File: src/rtl/dot_product_mac.sv
// -----------------------------------------------------------------------------
// dot_product_mac
//
// Multiply-accumulate stage that follows mem_reader in the dotProduct
// datapath. A start request makes this block pulse start_reading to the
// reader. It then accepts VECTOR_WIDTH operand pairs and sums their products
// through a two-stage pipeline: stage 1 registers the product, stage 2 adds it
// to the accumulator. The final sum is offered on a valid/ready result port.
//
// Ports
//   clk            in   rising-edge clock
//   rst_n          in   synchronous, active-low reset
//   start          in   request a new dot product (sampled only when idle)
//   start_reading  out  one-cycle pulse asking mem_reader to begin
//   data_valid     in   mem1_output/mem2_output carry a valid pair
//   reading_done   in   reader has finished sending pairs
//   mem1_output    in   operand A
//   mem2_output    in   operand B
//   result         out  dot product, stable while result_valid is high
//   result_valid   out  result is available
//   result_ready   in   consumer takes the result
//   busy           out  high whenever the block is not idle
//   count_err      out  sticky: reader finished before VECTOR_WIDTH pairs
// -----------------------------------------------------------------------------
module dot_product_mac #(
  parameter int DATA_WIDTH   = 8,
  parameter int VECTOR_WIDTH = 4,
  parameter int ACC_WIDTH    = 2 * DATA_WIDTH + $clog2(VECTOR_WIDTH),
  parameter bit SIGNED       = 1'b0
) (
  input  logic                  clk,
  input  logic                  rst_n,
  input  logic                  start,
  output logic                  start_reading,
  input  logic                  data_valid,
  input  logic                  reading_done,
  input  logic [DATA_WIDTH-1:0] mem1_output,
  input  logic [DATA_WIDTH-1:0] mem2_output,
  output logic [ACC_WIDTH-1:0]  result,
  output logic                  result_valid,
  input  logic                  result_ready,
  output logic                  busy,
  output logic                  count_err
);

  localparam int PROD_WIDTH = 2 * DATA_WIDTH;
  // Wide enough to hold both the full product and the accumulator, so that
  // the product can be extended first and then cut to ACC_WIDTH if needed.
  localparam int EXT_WIDTH  = (ACC_WIDTH > PROD_WIDTH) ? ACC_WIDTH : PROD_WIDTH;
  localparam int CNT_WIDTH  = $clog2(VECTOR_WIDTH + 1);
  localparam logic [CNT_WIDTH-1:0] LAST_CNT = CNT_WIDTH'(VECTOR_WIDTH - 1);

  typedef enum logic [2:0] {
    S_IDLE,
    S_REQ,
    S_ACCUM,
    S_FLUSH,
    S_HOLD
  } state_e;

  state_e                 state_q, state_d;
  logic [CNT_WIDTH-1:0]   cnt_q, cnt_d;
  logic [ACC_WIDTH-1:0]   prod_q, prod_d;
  logic                   prod_vld_q, prod_vld_d;
  logic [ACC_WIDTH-1:0]   acc_q, acc_d;
  logic [ACC_WIDTH-1:0]   result_q, result_d;
  logic                   count_err_q, count_err_d;

  logic                   accept;
  logic [PROD_WIDTH-1:0]  op_a_ext;
  logic [PROD_WIDTH-1:0]  op_b_ext;
  logic [PROD_WIDTH-1:0]  prod_full;
  logic [EXT_WIDTH-1:0]   prod_ext;
  logic [ACC_WIDTH-1:0]   pending;
  logic [ACC_WIDTH-1:0]   sum;

  // State register and all datapath flops.
  always_ff @(posedge clk) begin
    if (!rst_n) begin
      state_q     <= S_IDLE;
      cnt_q       <= '0;
      prod_q      <= '0;
      prod_vld_q  <= 1'b0;
      acc_q       <= '0;
      result_q    <= '0;
      count_err_q <= 1'b0;
    end else begin
      state_q     <= state_d;
      cnt_q       <= cnt_d;
      prod_q      <= prod_d;
      prod_vld_q  <= prod_vld_d;
      acc_q       <= acc_d;
      result_q    <= result_d;
      count_err_q <= count_err_d;
    end
  end

  // Next-state logic. An early reading_done wins over a pair presented in
  // the same cycle, so such a pair is never counted.
  always_comb begin
    state_d = state_q;
    unique case (state_q)
      S_IDLE:  if (start) state_d = S_REQ;
      S_REQ:   state_d = S_ACCUM;
      S_ACCUM: begin
        if (reading_done) begin
          state_d = S_FLUSH;
        end else if (data_valid && (cnt_q == LAST_CNT)) begin
          state_d = S_FLUSH;
        end
      end
      S_FLUSH: state_d = S_HOLD;
      S_HOLD:  if (result_ready) state_d = S_IDLE;
      default: state_d = S_IDLE;
    endcase
  end

  // Moore outputs decoded from the state.
  always_comb begin
    start_reading = (state_q == S_REQ);
    busy          = (state_q != S_IDLE);
    result_valid  = (state_q == S_HOLD);
    result        = result_q;
    count_err     = count_err_q;
  end

  // Operand and product extension. The product is taken at 2*DATA_WIDTH
  // bits, whose low half is the same for signed and unsigned operands once
  // they have been extended correctly; only the final widening differs.
  always_comb begin
    if (SIGNED) begin
      op_a_ext  = PROD_WIDTH'($signed(mem1_output));
      op_b_ext  = PROD_WIDTH'($signed(mem2_output));
      prod_full = op_a_ext * op_b_ext;
      prod_ext  = EXT_WIDTH'($signed(prod_full));
    end else begin
      op_a_ext  = PROD_WIDTH'(mem1_output);
      op_b_ext  = PROD_WIDTH'(mem2_output);
      prod_full = op_a_ext * op_b_ext;
      prod_ext  = EXT_WIDTH'(prod_full);
    end
  end

  // Accumulate datapath. A pending stage-1 product is folded into the
  // accumulator on the following ACCUM or FLUSH cycle; the sum wraps at
  // ACC_WIDTH bits.
  always_comb begin
    accept      = (state_q == S_ACCUM) && data_valid && !reading_done;
    pending     = prod_vld_q ? prod_q : '0;
    sum         = acc_q + pending;

    cnt_d       = cnt_q;
    prod_d      = prod_q;
    prod_vld_d  = prod_vld_q;
    acc_d       = acc_q;
    result_d    = result_q;
    count_err_d = count_err_q;

    unique case (state_q)
      S_IDLE: begin
        if (start) begin
          cnt_d       = '0;
          prod_d      = '0;
          prod_vld_d  = 1'b0;
          acc_d       = '0;
          count_err_d = 1'b0;
        end
      end
      S_ACCUM: begin
        acc_d      = sum;
        prod_vld_d = accept;
        if (accept) begin
          prod_d = prod_ext[ACC_WIDTH-1:0];
          cnt_d  = cnt_q + CNT_WIDTH'(1);
        end
        if (reading_done) begin
          count_err_d = 1'b1;
        end
      end
      S_FLUSH: begin
        acc_d      = sum;
        prod_vld_d = 1'b0;
        result_d   = sum;
      end
      default: begin
      end
    endcase
  end

endmodule

File: config.mk
export PLATFORM = ihp-sg13g2
export DESIGN_NAME = dot_product_mac
export DESIGN_NICKNAME = d
export VERILOG_FILES = /design/src/rtl/dot_product_mac.sv
export SDC_FILE = /design/constraint.sdc
export NUM_CORES = 1
export LEC_CHECK = 0
export ABC_AREA = 1
export BUFFER_PORTS_ARGS = -buffer_cell sg13g2_buf_2
export CAP_MARGIN = 10
export CORE_UTILIZATION = 45
export CTS_CLUSTER_SIZE = 6
export DETAILED_ROUTE_END_ITERATION = 7
export GPL_TIMING_DRIVEN = 0
export PLACE_DENSITY = 0.63
export RECOVER_POWER = 25
export SKIP_LAST_GASP = 1
export SYNTH_ARGS = -nofsm -noshare
export SYNTH_HDL_FRONTEND = slang
export SYNTH_SLANG_ARGS = --single-unit
File: constraint.sdc
create_clock -name clk -period 3 [get_ports clk]
set_input_delay 0.6 -clock clk [delete_from_list [all_inputs] [get_ports clk]]
set_output_delay 0.6 -clock clk [all_outputs]
set_load 0.01 [all_outputs]
Word level (Yosys, flattened, before mapping):

Index checks and enable logic that the tools add are counted.

* bits in registers: 62
* bits of input ports: 22
* output and inout bits: 22

* add/sub/neg operators: 2
* $mul: 1
* equal/unequal tests: 10
* muxes and demuxes: 17
* reductions and logical operators: 15

Operator list (number)
* $pmux W18 S2: 2
* $mux W18: 3
* $add A18 B18 Y18: 1
* $mux W3: 6
* $mul A8 B8 Y16: 1
* $pmux W3 S5: 1
* $eq A3 B2 Y1 const B: 3
* $reduce_and A3 Y1: 3
* $ne A2 B2 Y1 const B: 3
* $pmux W3 S2: 1
* $reduce_bool A3 Y1: 2
* $reduce_and A2 Y1: 2
* $reduce_bool A2 Y1: 2
* $add A3 B1 Y3 const B: 1
* $eq A3 B1 Y1 const B: 1
* $eq A3 B3 Y1 const B: 1
* $logic_and A1 B1 Y1: 3
* $logic_not A3 Y1: 1
* $ne A3 B3 Y1 const B: 1
* $pmux W1 S3: 1
* $mux W1: 2
* $ne A2 B1 Y1 const B: 1
* $pmux W1 S2: 1
* $reduce_or A2 Y1: 1
* $logic_not A1 Y1: 1

Logic depth before layout (Yosys ltp):

* depth in word-level cells: 5
* gate-level depth with buffers: 35
* gate-level depth less buffers: 34

Worst setup path before layout:

OpenSTA, ideal clock, no wires.

* kind: in2reg
* start point: input port mem2_output[6]
* end point: register prod_q[15]
* setup time: 125 ps
* arrival: 2484 ps
* slack: 392 ps
* cell stages on the path: 21
* buffers on the path: 1
* cells stage by stage: buf_8 > nand2_2 > xor2_1 > xor2_1 > xor2_1 > xor2_1 > xnor2_1 > xnor2_1 > xor2_1 > xnor2_1 > xnor2_1 > nand2_2 > nand3_1 > nand3_1 > nand2_2 > nand2_2 > nand2_2 > nand2_2 > nand2_2 > nand2_2 > a21oi_2

* longest elaborated chain between the ends: 3

RTL lines
* from (decl): RTL line 38 `input logic [DATA_WIDTH-1:0] mem2_output,`
* $mul A8 B8 Y16: RTL line 139 `prod_full = op_a_ext * op_b_ext;`
* $mux W18: RTL line 172 `if (accept) begin`
* $pmux W18 S2: RTL line 159 `unique case (state_q)`
* to (signal assigned): RTL line 90 `prod_q <= prod_d;`
* to (decl): RTL line 63 `logic [ACC_WIDTH-1:0] prod_q, prod_d;`

Every way passes these cells. The select of a mux whose other input is x is not followed.
A chain may end at the register's enable or synchronous reset.

Worst setup path after layout:

* start point: register prod_vld_q
* end point: register result_q[16] (netlist: result[16])

* longest elaborated chain between the ends: 2

RTL lines
* from (decl): RTL line 64 `logic prod_vld_q, prod_vld_d;`
* from (signal assigned): RTL line 91 `prod_vld_q <= prod_vld_d;`
* $mux W18: RTL line 149 `pending = prod_vld_q ? prod_q : '0;`
* $add A18 B18 Y18: RTL line 150 `sum = acc_q + pending;`
* to (signal assigned): RTL line 93 `result_q <= result_d;`
* to (decl): RTL line 66 `logic [ACC_WIDTH-1:0] result_q, result_d;`

Every way passes these cells.

==> impl_metrics.toml <==
[clock_tree]
post_cts_resized = 0
clk_pin_slew_worst_paths_ps = 30
cts_setup_buffers = 0
root_buffer = "buf_8"
cts_tree = "done"
cts_sinks = 60
cts_buffers = 17
htreeDepth = 4
clk_latency_ps = 300
hold_buffers = 0
cts_buffer_depth = 2

[power_and_ir_drop]
power.leakage_nw = 694
powerDensity_nw_per_um2 = 253
ir_worst_vdd_mv = 7.42
power_mw = 2.92

[synthesis]
ys_types = 32
syn_avg_cell_area_sq_um = 11.9
yosysWarningCount = 1
seq_area_frac_synth = 0.293
netlist_area_sq_um = 10000
ys_ff_latch = 60
synthCells = 844

[timing]
setup_violations = 0
hold_ws_ps = 282
finalCriticalPeriod_ps = 2580
fin_tns_setup_ps = 0
fin_ws_ps = 416
relSlewSlack = 0.867
maxSlewViolCount = 0
clock.fmax_ghz = 0.387
post-route-period-util = 0.861
drv_fanout = 1
fin_worst_skew_ps = 10.3
grt_setup_unrepaired = "no"
worstMarginPinSlew_ps = 333
finalHoldViolations = 0

[status]
violations = "max-fanout violations"
status = "finished, violations left"

[setup_path]
max_stage_delay_ps = 200
cp-start-kind = "flip-flop"
slowest_stage = "dfrbpq_1"
cp_top_family = "simple AND/OR/NAND/NOR gates"
worstPathArrival_ps = 2740
required_ps = 3160
worst_setup_path_end_kind = "flip-flop"
crit_buf_inv = 3
cp_max_fo = 8
worst_path_most_repeated_cell = "nand2_1"
critPathKind = "flip-flop to flip-flop"

[routing]
drt-pass1-iter-count = 7
viasPerCell = 5.41
num_vias = 5251
ant_nets = 0
wl_per_cell_microns = 18.1
drc = 0
wirelength_microns = 17600
drt_iter0_markers = 228

[cells_and_area]
multi_input_area_sq_um = 5990
drive_gt1_frac = 0.0959
layout.nets = 990
utilization = 0.527
syn2layout_area_growth_pct = 15.5
seq_area_sq_um = 2940
num-fill-cells = 1356
final_cells = 970
final_area_sq_um = 11600
num_antenna_cells = 0

[floorplanning]
die_h_microns = 184
start_util = 0.457
die_width_microns = 184
design.core.area_sq_um = 21900
n_tap_cell = 0
die_area_sq_um = 33900
rows = 39
io_pins = 44

[placement]
gp_congestion = 0.476
port_buffers = 27
hpwl_microns = 14700
placed_area_sq_um = 10800
place_inst = 949
dp_slack_ps = 169

[grt]
antenna_found_initial = 0
grt-ovfl-total = 0
grt.total_usage = 0.0737
grt_max_degree = 17
grt_pass1_vias = 5351
grt_pass1_wl_microns = 29500

[worst_hold_path]
hold_class = "flip-flop to flip-flop"

[flow_run]
maxCapViolations = 0
==> registers in the layout (all words and copies together), names as in the netlist <==
name,count
acc_q,18
result,18
prod_q,16
cnt_q,3
state_q,3
count_err,1
prod_vld_q,1
==> cell type report <==
cell class,instances,share of cell area
multi-input combinational,642,0.518
sequential,60,0.254
clock buffer,17,0.0648
inverter,105,0.0502
buffer,36,0.0431
tie,60,0.0376
timing repair buffer,46,0.0306
clock inverter,4,0.00188
==> power by group <==
part           switching (mW)  internal (mW)
logic                   0.410          0.285
clock network           0.294          0.800
registers              0.0102           1.12
total                   0.714           2.21
==> kinds of logic (layout without fill, tap and decap cells) <==
family,Yosys count,in the layout,share of synthesized area
AND/OR/NAND/NOR,407,407,0.336
flip-flops,60,60,0.293
other,1,60,0.000725
AO/OA/AOI/OAI,153,153,0.143
buffers and inverters,141,208,0.108
XOR/XNOR,82,82,0.119
==> Yosys cell counts (all sizes together) <==
cell type / number / share of area
or2: 1 / 0.00091
nor2b: 20 / 0.018
o21ai: 39 / 0.035
nor2: 52 / 0.038
dfrbpq: 60 / 0.29
xor2: 36 / 0.052
xnor2: 46 / 0.067
nand3b: 3 / 0.0038
tiehi: 1 / 0.00072
nand2: 221 / 0.17
buf: 35 / 0.048
a22oi: 5 / 0.0054
a21o: 6 / 0.0076
nand3: 61 / 0.055
dlygate4sd2: 1 / 0.0014
nor3: 11 / 0.010
inv: 105 / 0.058
nand2b: 27 / 0.025
a21oi: 103 / 0.095
and3: 2 / 0.0025
and2: 9 / 0.0083
==> tightest hold or removal path: cells and delay by family, from the launching register on <==
kind               cells  cell delay [ps]
DFF                    1              170
and+or+nand+nor        1               40
AOI/OAI and AO/OA      1               40
==> path summary, 6_finish.rpt <==
check / from / end / slack (ps) / cells past startpoint
hold reg to reg: count_err / count_err / 280 / 2
setup / recovery: prod_vld_q / result[16] / 420 / 25
setup reg to reg: prod_vld_q / result[16] / 420 / 25
hold / removal: count_err / count_err / 280 / 2
==> layout by cell type (no fill, tap or decap), types with 3 or more instances in the layout <==
cell type,n
a22oi_1,5
o21ai_1,39
nand3b_1,3
a21oi_1,100
nor3_1,11
buf_4,3
tiehi,60
and2_1,8
nand2_2,38
inv_1,106
nand3_1,61
xor2_1,36
buf_16,17
dfrbpq_1,60
a21oi_2,3
nand2_1,183
buf_8,11
nor2b_1,20
xnor2_1,46
buf_1,52
nor2_1,51
buf_2,15
a21o_1,6
nand2b_1,26
==> routing by layer <==
| metal | vias up | track usage | wire [microns] |
|---|---|---|---|
| Metal5 | - | 0 | 0 |
| Metal4 | 0 | 0.000132 | 514 |
| Metal3 | 71 | 0.117 | 7560 |
| Metal2 | 2275 | 0.184 | 9490 |
| Metal1 | 2905 | - | - |
Note: power is estimated with default switching activity, not from simulation.
